**src/rtl/bcd_pkg.sv**
```systemverilog
// Shared constants and types for the three-digit BCD display path.
// Other display blocks import the BCD types from here as well.
package bcd_pkg;

    localparam int BCD_DIGITS = 3;
    localparam int CNT_MAX    = 999;

    typedef logic [3:0]              bcd_digit_t;
    typedef logic [BCD_DIGITS*4-1:0] bcd3_t;

endpackage

```
**src/rtl/bcd_bin2bcd.sv**
```systemverilog
// Combinational double-dabble (shift-add-3) for a 10-bit binary value in 0..999.
// Produces three packed BCD digits: [3:0] ones, [7:4] tens, [11:8] hundreds.
module bin2bcd
    import bcd_pkg::*;
(
    input  logic [9:0] i_bin,
    output bcd3_t      o_bcd
);

    // Scratch register: BCD digits on top, binary shifted out of the bottom.
    logic [BCD_DIGITS*4+9:0] w_sr;

    always_comb begin
        w_sr = {{(BCD_DIGITS*4){1'b0}}, i_bin};
        for (int i = 0; i < 10; i++) begin
            for (int d = 0; d < BCD_DIGITS; d++) begin
                if (w_sr[10+4*d +: 4] >= 4'd5) begin
                    w_sr[10+4*d +: 4] = w_sr[10+4*d +: 4] + 4'd3;
                end
            end
            w_sr = w_sr << 1;
        end
    end

    assign o_bcd = w_sr[BCD_DIGITS*4+9:10];

endmodule

```
**src/rtl/bcd.sv**
```systemverilog
// Three-digit BCD up/down counter with a tick divider, switch-controlled
// direction/step/clear, and a registered packed-BCD output.
module bcd
    import bcd_pkg::*;
#(
    parameter int TICK_DIV = 1
) (
    input  logic  clk,
    input  logic  rst,
    input  logic  SWITCH1,
    input  logic  SWITCH2,
    input  logic  SWITCH3,
    input  logic  SWITCH4,
    output bcd3_t dec_out
);

    localparam int                 DIV_W    = (TICK_DIV > 1) ? $clog2(TICK_DIV) : 1;
    localparam logic [DIV_W-1:0]   DIV_LAST = DIV_W'(TICK_DIV - 1);
    localparam logic [10:0]        CNT_MOD  = 11'(CNT_MAX + 1);

    logic [DIV_W-1:0] r_div;
    logic [9:0]       r_cnt;

    logic             w_tick;
    logic [10:0]      w_step;
    logic [10:0]      w_sum;
    logic [10:0]      w_diff;
    logic [9:0]       w_up;
    logic [9:0]       w_dn;
    logic [9:0]       w_next;
    bcd3_t            w_bcd;

    assign w_tick = (r_div == DIV_LAST);

    always_comb begin
        w_step = SWITCH3 ? 11'd10 : 11'd1;
        w_sum  = {1'b0, r_cnt} + w_step;
        w_diff = {1'b0, r_cnt} - w_step;
        w_up   = (w_sum >= CNT_MOD) ? 10'(w_sum - CNT_MOD) : w_sum[9:0];
        // A borrow leaves bit 10 set; adding the modulus back folds it into 0..999.
        w_dn   = w_diff[10] ? 10'(w_diff + CNT_MOD) : w_diff[9:0];

        w_next = r_cnt;
        if (SWITCH4) begin
            w_next = 10'd0;
        end else if (SWITCH1 && !SWITCH2) begin
            w_next = w_up;
        end else if (SWITCH2 && !SWITCH1) begin
            w_next = w_dn;
        end
    end

    bin2bcd u_bin2bcd (
        .i_bin (r_cnt),
        .o_bcd (w_bcd)
    );

    always_ff @(posedge clk or negedge rst) begin
        if (!rst) begin
            r_div   <= '0;
            r_cnt   <= 10'd0;
            dec_out <= '0;
        end else begin
            r_div <= w_tick ? '0 : r_div + DIV_W'(1);
            if (w_tick) begin
                r_cnt <= w_next;
            end
            dec_out <= w_bcd;
        end
    end

endmodule

```
**config.mk**
```make
export PLATFORM = asap7
export DESIGN_NAME = bcd
export DESIGN_NICKNAME = d
export VERILOG_FILES = /design/src/rtl/bcd_pkg.sv /design/src/rtl/bcd_bin2bcd.sv /design/src/rtl/bcd.sv
export SDC_FILE = /design/constraint.sdc
export NUM_CORES = 1
export LEC_CHECK = 0
export BUFFER_PORTS_ARGS = -buffer_cell BUFx2_ASAP7_75t_R
export CORE_MARGIN = 1
export CORE_UTILIZATION = 30
export CORNER = BC
export DETAILED_ROUTE_END_ITERATION = 16
export GPL_TIMING_DRIVEN = 0
export PLACE_DENSITY = 0.45
export SLEW_MARGIN = 20
export SYNTH_ARGS = -nofsm -noshare
export SYNTH_HDL_FRONTEND = slang
export SYNTH_SLANG_ARGS = --single-unit
```
**constraint.sdc**
```tcl
# times in ps, capacitances in fF
create_clock -name clk -period 1010 [get_ports clk]
set_input_delay 151.5 -clock clk [delete_from_list [all_inputs] [get_ports clk]]
set_output_delay 151.5 -clock clk [all_outputs]
set_load 0.5 [all_outputs]
```
**Word level (Yosys, flattened, before mapping)**

Cells that the tools add are included.

- Word-level logic and storage cells: 95
- Register bits: 23

- Bitwise operators: 1
- Magnitude comparators: 25
- Reductions and logical operators: 6
- Add/subtract/negate cells: 29
- Muxes and demuxes: 31

Operator list:

| operator | count |
|---|---|
| $ge A4 B3 Y1 const B | 21 |
| $mux W4 | 17 |
| $add A4 B2 Y4 const B | 15 |
| $mux W10 | 5 |
| $mux W3 | 8 |
| $add A3 B2 Y3 const B | 6 |
| $add A10 B4 Y11 | 1 |
| $ge A11 B10 Y1 const B | 1 |
| $sub A10 B4 Y11 | 1 |
| $add A10 B10 Y10 const B | 1 |
| $sub A10 B10 Y10 const B | 1 |
| $add A1 B2 Y3 const B | 2 |
| $ge A1 B3 Y1 const B | 2 |
| $add A1 B2 Y3 const AB | 1 |
| $ge A1 B3 Y1 const AB | 1 |
| $reduce_bool A3 Y1 | 1 |
| $logic_and A1 B1 Y1 | 2 |
| $logic_not A1 Y1 | 2 |
| $reduce_and A2 Y1 | 1 |
| $add A1 B1 Y1 const B | 1 |
| $mux W1 | 1 |
| $not A1 Y1 | 1 |

**Depth between registers and ports, before layout**

Gate-level depths: netlist of the first run.

- Depth in word-level cells: 18
- Gate-level depth with buffers: 13

**Hierarchy**

A second synthesis of the first run with hierarchy kept.

- Cell total of the unflattened synthesis: 351
- Area, all modules: 41.451 um2

Modules (own cells, without submodules):

| module | instances | area each (um2) | sequential area each (um2) | cells each |
|---|---|---|---|---|
| bcd | 1 | 22.118 | 8.340 | 166 |
| bin2bcd | 1 | 19.333 | 0.000 | 185 |

**Worst setup path before layout of the first run**

Ideal clock, no wire load.

- Path kind: input to register
- From: input SWITCH3
- To: register r_cnt[5]
- Setup time: 14.7 ps
- Setup slack: 568.9 ps
- Data arrival time: 426.4 ps
- Cell stages on the path: 12
- Path through: INVx1 AND2x2 OR3x1 FAx1 INVx1 OR4x1 OA21x2 OR4x1 AO22x1 XNOR2x2 OA211x2 AO21x1

- Cells in the longest elaborated chain, start to end: 7

Ends and longest elaborated chain:

| item | RTL line | text |
|---|---|---|
| start, declared | bcd.sv:12 | `input logic SWITCH3,` |
| $mux W4 (*) | bcd.sv:36 | `w_step = SWITCH3 ? 11'd10 : 11'd1;` |
| $sub A10 B4 Y11 | bcd.sv:38 | `w_diff = {1'b0, r_cnt} - w_step;` |
| $add A10 B10 Y10 | bcd.sv:41 | `w_dn = w_diff[10] ? 10'(w_diff + CNT_MOD) : w_diff[9:0];` |
| $mux W10 | bcd.sv:41 |  |
| $mux W10 | bcd.sv:48 | `end else if (SWITCH2 && !SWITCH1) begin` |
| $mux W10 (*) | bcd.sv:46 | `end else if (SWITCH1 && !SWITCH2) begin` |
| $mux W10 (*) | bcd.sv:44 | `if (SWITCH4) begin` |
| end signal, assigned | bcd.sv:66 | `r_cnt <= w_next;` |
| end, declared | bcd.sv:22 | `logic [9:0] r_cnt;` |

Mark *: on every way between the ends. The rest lies on a longest branch, timed or not. The select of a mux whose other input is x is not followed.
A chain may end at the register's enable or synchronous reset.

**Worst setup path after layout of the first run**

Same ends and word-level chain as after synthesis.

==> metrics.txt, run 1 <==
status=completed; vias in the first global route=about 3.0k; die span in y=14.1 µm; number of hold violations in the final report=0; # rows=44; root buffer cell=BUFx4; Worst path max stage delay=60 ps; Clock Tree Buf Depth=2; clock transition at the registers of the reported paths=just under 20 ps; core box area=between 100 and 150 µm²; Synth Flop Type=DFFASRHQNx1; DIE AREA=between 150 and 200 µm²; IO Pins=18; worst path cell trace=BUFx2 > INVx1 > AND2x2 > OR3x1 > FAx1 > INVx1 > OR4x1 > OA21x2 > OR4x1 > AO22x1 > XNOR2x2 > OA211x2 > AO21x1; post-synth cell types=53; CTS tree=built; Worst setup SP type=input port; Post-Syn Area=43.9 µm²; Residual DRC=0; postcts setup bufs=0; Avg WL per Cell=between 2 and 2.5 µm; placed insts=480; vias=between 3k and 4k; Initial Utilization=approximately 31%; Reg-to-Reg End=r_cnt[5]; post-synthesis area per instance=0.124 µm²; Hold Crit Endpoint=dec_out[0]; WL final=between 1 and 1.5 mm; PwrDens=around 8300 nW/µm²; XOR/XNOR share of the synthesized area=about 7%; Slew @ Worst Pin=78.2 ps; Crit. End Element=register; worst reg2reg path startpoint=r_cnt[2]; Lkg Pwr=roughly 0.030 µW; Max-Cap Viols=0; largest family of logic cells by synthesized area=compound AO/OA/AOI/OAI gates; dominant cells by area after synthesis=DFFASRHQNx1 19%, OR3x1 6.4%, XNOR2x2 5.5%; relative slew slack=roughly three quarters; total power=just over 400 µW; largest net degree at the start of global routing=23; post-CTS resize count=0; CP Buf/Inv Count=3; CTS Sinks=22; hold buffer count at CTS=0; Worst EP arrival=~470 ps; Critical-path top delay cell=FAx1; adder-cell area share of the yosys netlist=between 1.5 and 2%; WL M2=between 400 and 500 µm; Worst-Skew Late Latency=around 41 ps; drt first pass iters=4; first-pass GRT wire length=between 1.5 and 2 mm; WS Path Type=in2reg; GP Congestion=around 0.57; ys async rst share=100%; H-tree lvl count=1; nets=about 410; Tmin final=~440 ps; Setup WS pre-CTS=around 530 ps; Cells on Worst Hold Path=1; setup_tns=0 ps; Simple-Gate Fraction of Synth Area=around 29%; Critical path origin=SWITCH3; fmax=between 2000 and 2500 MHz; highest metal used=M5; post-DP HPWL=800 µm; Seq/Total Area, Yosys=around a fifth; leading area contributor after synthesis=DFFASRHQNx1; Post-DRT Antenna Nets=0; flops & latches, synth=22; CTS buffer count=3; Synthesis Warnings=1; Slew Limit Fails=0; share of the synthesized area in the top cell type=a little under a fifth; most common cell in the netlist=OR3x1; Syn Inst Count=354; CP Max Fanout=6; Die Span X=between 10 and 15 µm; worst path required time=1038 ps; Compound-Gate Fraction of Synth Area=33.4%; gr usage total=~6.4%; Worst Hold Launch=r_cnt[0]; M4 WL post-DR=46 µm; via/cell ratio=between 7 and 8; worst min path class=reg2reg; Overflow after GRT=0; reg2reg path depth=11; DR WL M3=~530 µm; port bufs=17; Final Instance Count excl. Fillers=~480; Final period util=a little over two fifths; Post-synth top cells=32 x OR3x1, 26 x INVx1, 25 x AO21x1; setup violators final=0; share of cells above drive strength 1=approximately two fifths; FF-to-FF setup slack=652 ps; unrepaired setup endpoints after global routing=false; DRT iter0 DRCs=65; peak supply drop=0.00116 V; diodes inserted=0; critical path's top delay family=simple AND/OR/NAND/NOR gates; Final Worst Setup Slack=approximately 570 ps; clock skew=approximately 2.5 ps; Layout area overhead=11.9%
## per-stage QoR
stage	area (µm²)	util [%]	hold WS, ps
after CTS	49.1	34.3	45.0
after global routing	49.1	34.3	46.1
after detailed placement	48.6	34.0	44.9
final	49.1	34.3	45.4
after floorplan	44.8	-	42.6
after global placement	48.6	34.0	44.9
## power by group
group          total, µW  switching, µW  leakage [µW]  internal [µW]
Combinational        335            165        0.0270            170
Sequential          52.1           7.08       0.00242           45.1
Clock               22.4           10.8      0.000381           11.6
## layer usage
layer | track usage (%) | vias to the layer above
M5 | 0.803 | 0
M4 | 0.992 | 7
M1 | - | 1349
M7 | 0 | -
M6 | 0 | 0
M3 | 13.8 | 122
M2 | 15.1 | 1942
## cell families (layout without fill, tap and decap cells)
kind of cell | after synthesis | in the layout
other | 1 | 22
adder cells (fa/ha/maj) | 4 | 4
XOR/XNOR | 19 | 19
buffers and inverters | 59 | 80
AO/OA/AOI/OAI | 115 | 115
AND/OR/NAND/NOR | 134 | 134
flip-flops | 22 | 22
## cells in the final DEF, fill, tap and decap left out, drive strengths merged, types with 11 or more instances in the layout
cell type  netlist  routed
INV             29      29
DFFASRHQN       22      22
AND2            16      16
AND3            17      17
OR2             11      11
AOI21           14      14
BUF             30      51
AND4            15      15
OA21            23      23
TIEHI            1      22
XNOR2           16      16
NAND2           16      16
AO21            25      25
OR3             33      33
## final cells by class
class	instances	area [µm²]
Fill cell	729	94.0
Clock buffer	4	0.481
Inverter	29	1.36
Tie cell	22	0.962
Timing Repair Buffer	17	1.24
Multi-Input combinational cell	272	31.1
Tap cell	88	2.57
Sequential cell	22	8.34
Buffer	30	3.08
## flip-flops by register name (all words and copies together) (netlist names)
signal / cells
dec_out: 12
r_cnt: 10
## worst max path at each step
stage | endpoint | slack [ps] | depth (start not counted)
2_1_floorplan | r_cnt[5] | 569 | 12
3_3_place_gp | r_cnt[5] | 528 | 13
3_5_place_dp | r_cnt[5] | 528 | 13
4_1_cts | r_cnt[5] | 572 | 13
5_1_grt | r_cnt[5] | 563 | 13
6_report | r_cnt[5] | 571 | 13
## worst register-to-register path, stage delays in order, from the launching register on
cell and delay, ps:
DFFASRHQNx1 52, BUFx4 32, OR3x1 26, FAx1 60
INVx1 19, OR4x1 28, OA21x2 14, OR4x1 40
AO22x1 26, XNOR2x2 21, OA211x2 18, AO21x1 12
(Power assumes the default switching activity.)
==> run 2, diff against run 1 <==
--- a/config.mk
+++ b/config.mk
@@ -11,7 +11,7 @@
 export CORNER = BC
 export DETAILED_ROUTE_END_ITERATION = 16
 export GPL_TIMING_DRIVEN = 0
-export PLACE_DENSITY = 0.45
+export PLACE_DENSITY = 0.47
 export SLEW_MARGIN = 20
 export SYNTH_ARGS = -nofsm -noshare
 export SYNTH_HDL_FRONTEND = slang
==> constraint.sdc (replaced) <==
# times in ps, capacitances in fF
create_clock -name clk -period 380 [get_ports clk]
set_input_delay 57 -clock clk [delete_from_list [all_inputs] [get_ports clk]]
set_output_delay 57 -clock clk [all_outputs]
set_load 0.5 [all_outputs]
==> metrics.txt, run 2 (synthesis gave the netlist of run 1 again) <==
first-pass GRT wire length=1.58 mm (-2.8%); worst path required time=409 ps (-630 ps); Final period util=a little over nine tenths; core box area=143 µm² (unchanged); Slew @ Worst Pin=76.1 ps (-2.15 ps); post-CTS resize count=0 (unchanged); max FFs per register=12 (unchanged); share of cells above drive strength 1=39.6% (unchanged); area of the multi-input gates=31.1 µm² (unchanged); largest net degree at the start of global routing=23 (unchanged); Residual DRC=0 (unchanged); gr usage total=6.24% (-0.17 points); Layout area overhead=11.6%; Overflow after GRT=0 (unchanged); Avg WL per Cell=2.07 µm (-2.0%); DRT iter0 DRCs=56 (-14%); setup violators final=0 (unchanged); Reg area=8.34 µm² (unchanged); Worst-Skew Late Latency=41 ps (about the same); fmax=2790 MHz; WS Path Type=reg2reg; hold buffer count at CTS=0 (unchanged); Crit. End Element=register; Post-DRT Antenna Nets=0 (unchanged); Max-Cap Viols=0 (unchanged); Initial Utilization=30.7% (unchanged); CTS tree=built; fill cell count=736 (+0.96%); FF-to-FF setup slack=22 ps (-630 ps); setup_tns=0 ps (unchanged); clock transition at the registers of the reported paths=21 ps (+2 ps); die span in y=14.1 µm (unchanged); peak supply drop=0.00316 V (+170%); Tmin final=around 360 ps; Fin Hold WS=23.0 ps (-22.4 ps); vias=3,452 (+0.94%); Biggest register=dec_out; # rows=44 (unchanged); worst min path class=in2async; CTS buffer count=3 (unchanged); IO Pins=18 (unchanged); CTS Sinks=22 (unchanged); postcts setup bufs=0 (unchanged); port bufs=17 (unchanged); nets=405 (unchanged); relative slew slack=76.2% (+0.67 points); Clock Tree Buf Depth=2 (unchanged); drt first pass iters=3 (-1); root buffer cell=BUFx4; H-tree lvl count=1 (unchanged); unrepaired setup endpoints after global routing=false; post-DP HPWL=784 µm (-2.0%); status=completed; fin util=34.3% (-0.071 points); Worst EP arrival=387 ps (-81 ps); vias in the first global route=3,100 (+2.1%); DIE AREA=199 µm² (unchanged); Die Span X=14.1 µm (unchanged); Worst setup SP type=register; leading registers by flop count=dec_out x12, r_cnt x10; diodes inserted=0 (unchanged); CP Max Fanout=10 (+4); clock skew=2.31 ps (-0.228 ps); Lkg Pwr=0.0297 µW (-0.35%); most common cell after layout, fill and taps aside=OR3x1; WL final=1.00 mm (-2.0%); PwrDens=22,100 nW/µm² (+160%); Slew Limit Fails=0 (unchanged); most frequent cells in the layout=32 x OR3x1, 29 x BUFx2, 26 x INVx1; GP Congestion=0.550 (-4.3%); via/cell ratio=7.13 (+0.94%); number of hold violations in the final report=0 (unchanged)
## run 2: final cells by class
cell class,count,share of cell area (%)
clock buffer,3,0.625
sequential,22,17.0
multi-input combinational,272,63.4
buffer,30,6.28
tie,22,1.96
tap,88,5.24
timing repair buffer,17,2.53
clock inverter,1,0.149
inverter,29,2.77
## run 2: final timing paths
kind / endpoint / from / depth (start not counted)
worst max-delay path: r_cnt[5] / r_cnt[2] / 11
worst min-delay path: dec_out[2] / rst / 1
worst max register to register: r_cnt[5] / r_cnt[2] / 11
worst min register to register: dec_out[0] / r_cnt[0] / 1
max in group asynchronous: r_cnt[5] / rst / 1
min in group clk: r_cnt[4] / SWITCH4 / 3
## run 2: power by group
part	internal, µW	switching [µW]	total [µW]
logic	452	438	890
registers	120	19.3	139
clock network	20.6	31.8	52.3
total	592	489	1080
## run 2: per-stage QoR
step           cells  instance area (µm²)  power, µW  worst slack (ps)
6_report         484                 49.0       1080              22.2
5_1_grt          484                 49.0       1130              9.74
4_1_cts          484                 49.0       1090              20.9
3_5_place_dp     480                 48.6       1030             -5.26
3_3_place_gp     480                 48.6       1030             -5.54
2_1_floorplan    375                 44.8        936              33.4
## run 2: routing by layer
metal | GRT usage, % | vias to the layer above | wire length (µm)
M7 | 0 | - | 0
M6 | 0 | 0 | 0
M5 | 0.824 | 0 | 12
M4 | 1.38 | 11 | 60
M3 | 14.0 | 129 | 532
M2 | 13.6 | 1964 | 398
M1 | - | 1348 | -
## run 2: critical path: stages (launching register included)
cell and delay (ps):
DFFASRHQNx1 53, BUFx4 32, OR3x1 25, FAx1 57, INVx1 18, OR4x1 28
OA21x2 14, OR4x1 39, AO22x1 25, XNOR2x2 21, OA211x2 18, AO21x1 12
==> run 3, diff against run 2 <==
--- a/config.mk
+++ b/config.mk
@@ -12,6 +12,7 @@
 export DETAILED_ROUTE_END_ITERATION = 16
 export GPL_TIMING_DRIVEN = 0
 export PLACE_DENSITY = 0.47
+export SETUP_SLACK_MARGIN = 50.0
 export SLEW_MARGIN = 20
 export SYNTH_ARGS = -nofsm -noshare
 export SYNTH_HDL_FRONTEND = slang
==> metrics.txt, run 3 (synthesis gave the netlist of run 1 again) <==
Tmin final=318 ps (-40.2 ps); via/cell ratio=7.09 (-0.59%); post-DP HPWL=776 µm (-0.93%); Worst-Skew Late Latency=41 ps (about the same); Post-DRT Antenna Nets=0 (unchanged); IO Pins=18 (unchanged); Worst EP arrival=348 ps (-39 ps); Reg-to-Reg End=r_cnt[5]; Initial Utilization=30.7% (unchanged); gr usage total=6.38% (+0.15 points); DIE AREA=199 µm² (unchanged); most frequent cells in the layout=32 x OR3x1, 29 x BUFx2, 25 x INVx1, 25 x AO21x1, 23 x OA21x2; Slew @ Worst Pin=80.2 ps (+4.11 ps); worst path cell trace=BUFx4f > OR3x1 > FAx1 > INVx1 > OR4x1 > OA21x2 > OR4x2 > AO22x1 > XNOR2x2 > OA211x2 > AO21x1; area of the multi-input gates=31.2 µm² (+0.23%); CTS buffer count=3 (unchanged); CTS tree=built; Worst path max stage delay=46 ps (-10 ps); share of cells above drive strength 1=40.9% (+1.3 points); Worst setup SP type=register; root buffer cell=BUFx4; total power=1100 µW (+1.7%); worst reg2reg path startpoint=r_cnt[2]; CP Buf/Inv Count=2 (unchanged); DRT iter0 DRCs=113 (+100%); port bufs=17 (unchanged); Biggest register=dec_out; critical path's top delay family=simple AND/OR/NAND/NOR gates; relative slew slack=74.9% (-1.3 points); H-tree lvl count=1 (unchanged); unrepaired setup endpoints after global routing=false; fill cell count=727 (-1.2%); leading registers by flop count=dec_out x12, r_cnt x10; drt first pass iters=3 (unchanged); reg2reg path depth=11 (unchanged); status=completed; Die Span X=14.1 µm (unchanged); WS Path Type=reg2reg; Lkg Pwr=0.0304 µW (+2.4%); Reg area=8.34 µm² (unchanged); most common cell after layout, fill and taps aside=OR3x1; clock skew=2.49 ps (+0.185 ps); Max-Cap Viols=0 (unchanged); max FFs per register=12 (unchanged); first-pass GRT wire length=1.64 mm (+3.5%); clock transition at the registers of the reported paths=19 ps (-2 ps); number of hold violations in the final report=0 (unchanged); PwrDens=22,100 nW/µm² (+0.33%); Clock Tree Buf Depth=2 (unchanged); worst min path class=in2async; diodes inserted=0 (unchanged); vias=3,467 (+0.43%); GP Congestion=0.590 (+7.3%); FF-to-FF setup slack=62 ps (+40 ps); peak supply drop=0.00356 V (+13%); Overflow after GRT=0 (unchanged); vias in the first global route=3,203 (+3.3%); largest net degree at the start of global routing=23 (unchanged); nets=410 (+1.2%); # rows=44 (unchanged); Critical-path top delay cell=DFFASRHQNx1; Slew Limit Fails=0 (unchanged); die span in y=14.1 µm (unchanged); fmax=3150 MHz (+13%); core box area=143 µm² (unchanged); Layout area overhead=13.1%; Avg WL per Cell=2.07 µm (about the same); CTS Sinks=22 (unchanged); setup_tns=0 ps (unchanged); Crit. End Element=register; setup violators final=0 (unchanged); worst path required time=410 ps (about the same); WL final=1.01 mm (+1.0%); Residual DRC=0 (unchanged); Final period util=83.6% (-11 points); CP Max Fanout=10 (unchanged)
run 3: worst max-delay path by stage:
| stage | cells past startpoint | start | endpoint |
|---|---|---|---|
| after floorplan | 11 | r_cnt[2] | r_cnt[5] |
| after global placement | 13 | SWITCH3 | r_cnt[5] |
| after detailed placement | 13 | SWITCH3 | r_cnt[5] |
| after CTS | 11 | r_cnt[2] | r_cnt[5] |
| after global routing | 11 | r_cnt[2] | r_cnt[5] |
| final | 11 | r_cnt[2] | r_cnt[5] |
run 3: cell type report:
cell class | instances | share of cell area, %
well taps | 88 | 5.17
flip-flops and latches | 22 | 16.8
repair buffers | 22 | 3.38
plain buffers | 30 | 6.22
multi-input cells | 272 | 62.7
inverters | 29 | 2.79
tie cells | 22 | 1.94
clock buffers | 4 | 0.969
run 3: power breakdown:
| group | internal (µW) | total (µW) | switching [µW] |
|---|---|---|---|
| sequential | 120 | 138 | 17.8 |
| combinational | 459 | 903 | 444 |
| clock | 30.8 | 59.0 | 28.1 |
run 3: what timing repair did:
item                       CTS  global route
setup buffers                3             2
pin swaps                    1             1
gates resized for setup      0             2
setup endpoints to repair    2             1
hold buffers                 0             0
run 3: metrics by stage:
stage               area [µm²]  std cells  hold slack, ps  util (%)  worst slack [ps]
floorplan                 44.9        375            40.1         -              50.1
finish                    49.7        489            24.8      34.7              62.4
global route              49.7        489            25.8      34.7              53.1
detailed placement        48.7        480            46.8      34.1              14.2
CTS                       49.5        487            25.6      34.6              58.2
global placement          48.7        480            45.3      34.1              13.9
run 3: worst register-to-register path: cells and delay by family (launching register included):
family	cells	stage delay [ps]
AOI/OAI and AO/OA	4	71
xor gates and xnor gates	1	21
adders and majority gates	1	39
buffers and inverters	2	38
DFF	1	46
and+or+nand+nor	3	91
run 3: metal layers:
| metal | vias to the layer above | wire [µm] | global-route usage [%] |
|---|---|---|---|
| M1 | 1359 | - | - |
| M6 | 0 | 0 | 0 |
| M3 | 126 | 525 | 13.6 |
| M2 | 1971 | 425 | 15.0 |
| M4 | 11 | 55 | 1.38 |
| M7 | - | 0 | 0 |
| M5 | 0 | 7 | 0.612 |
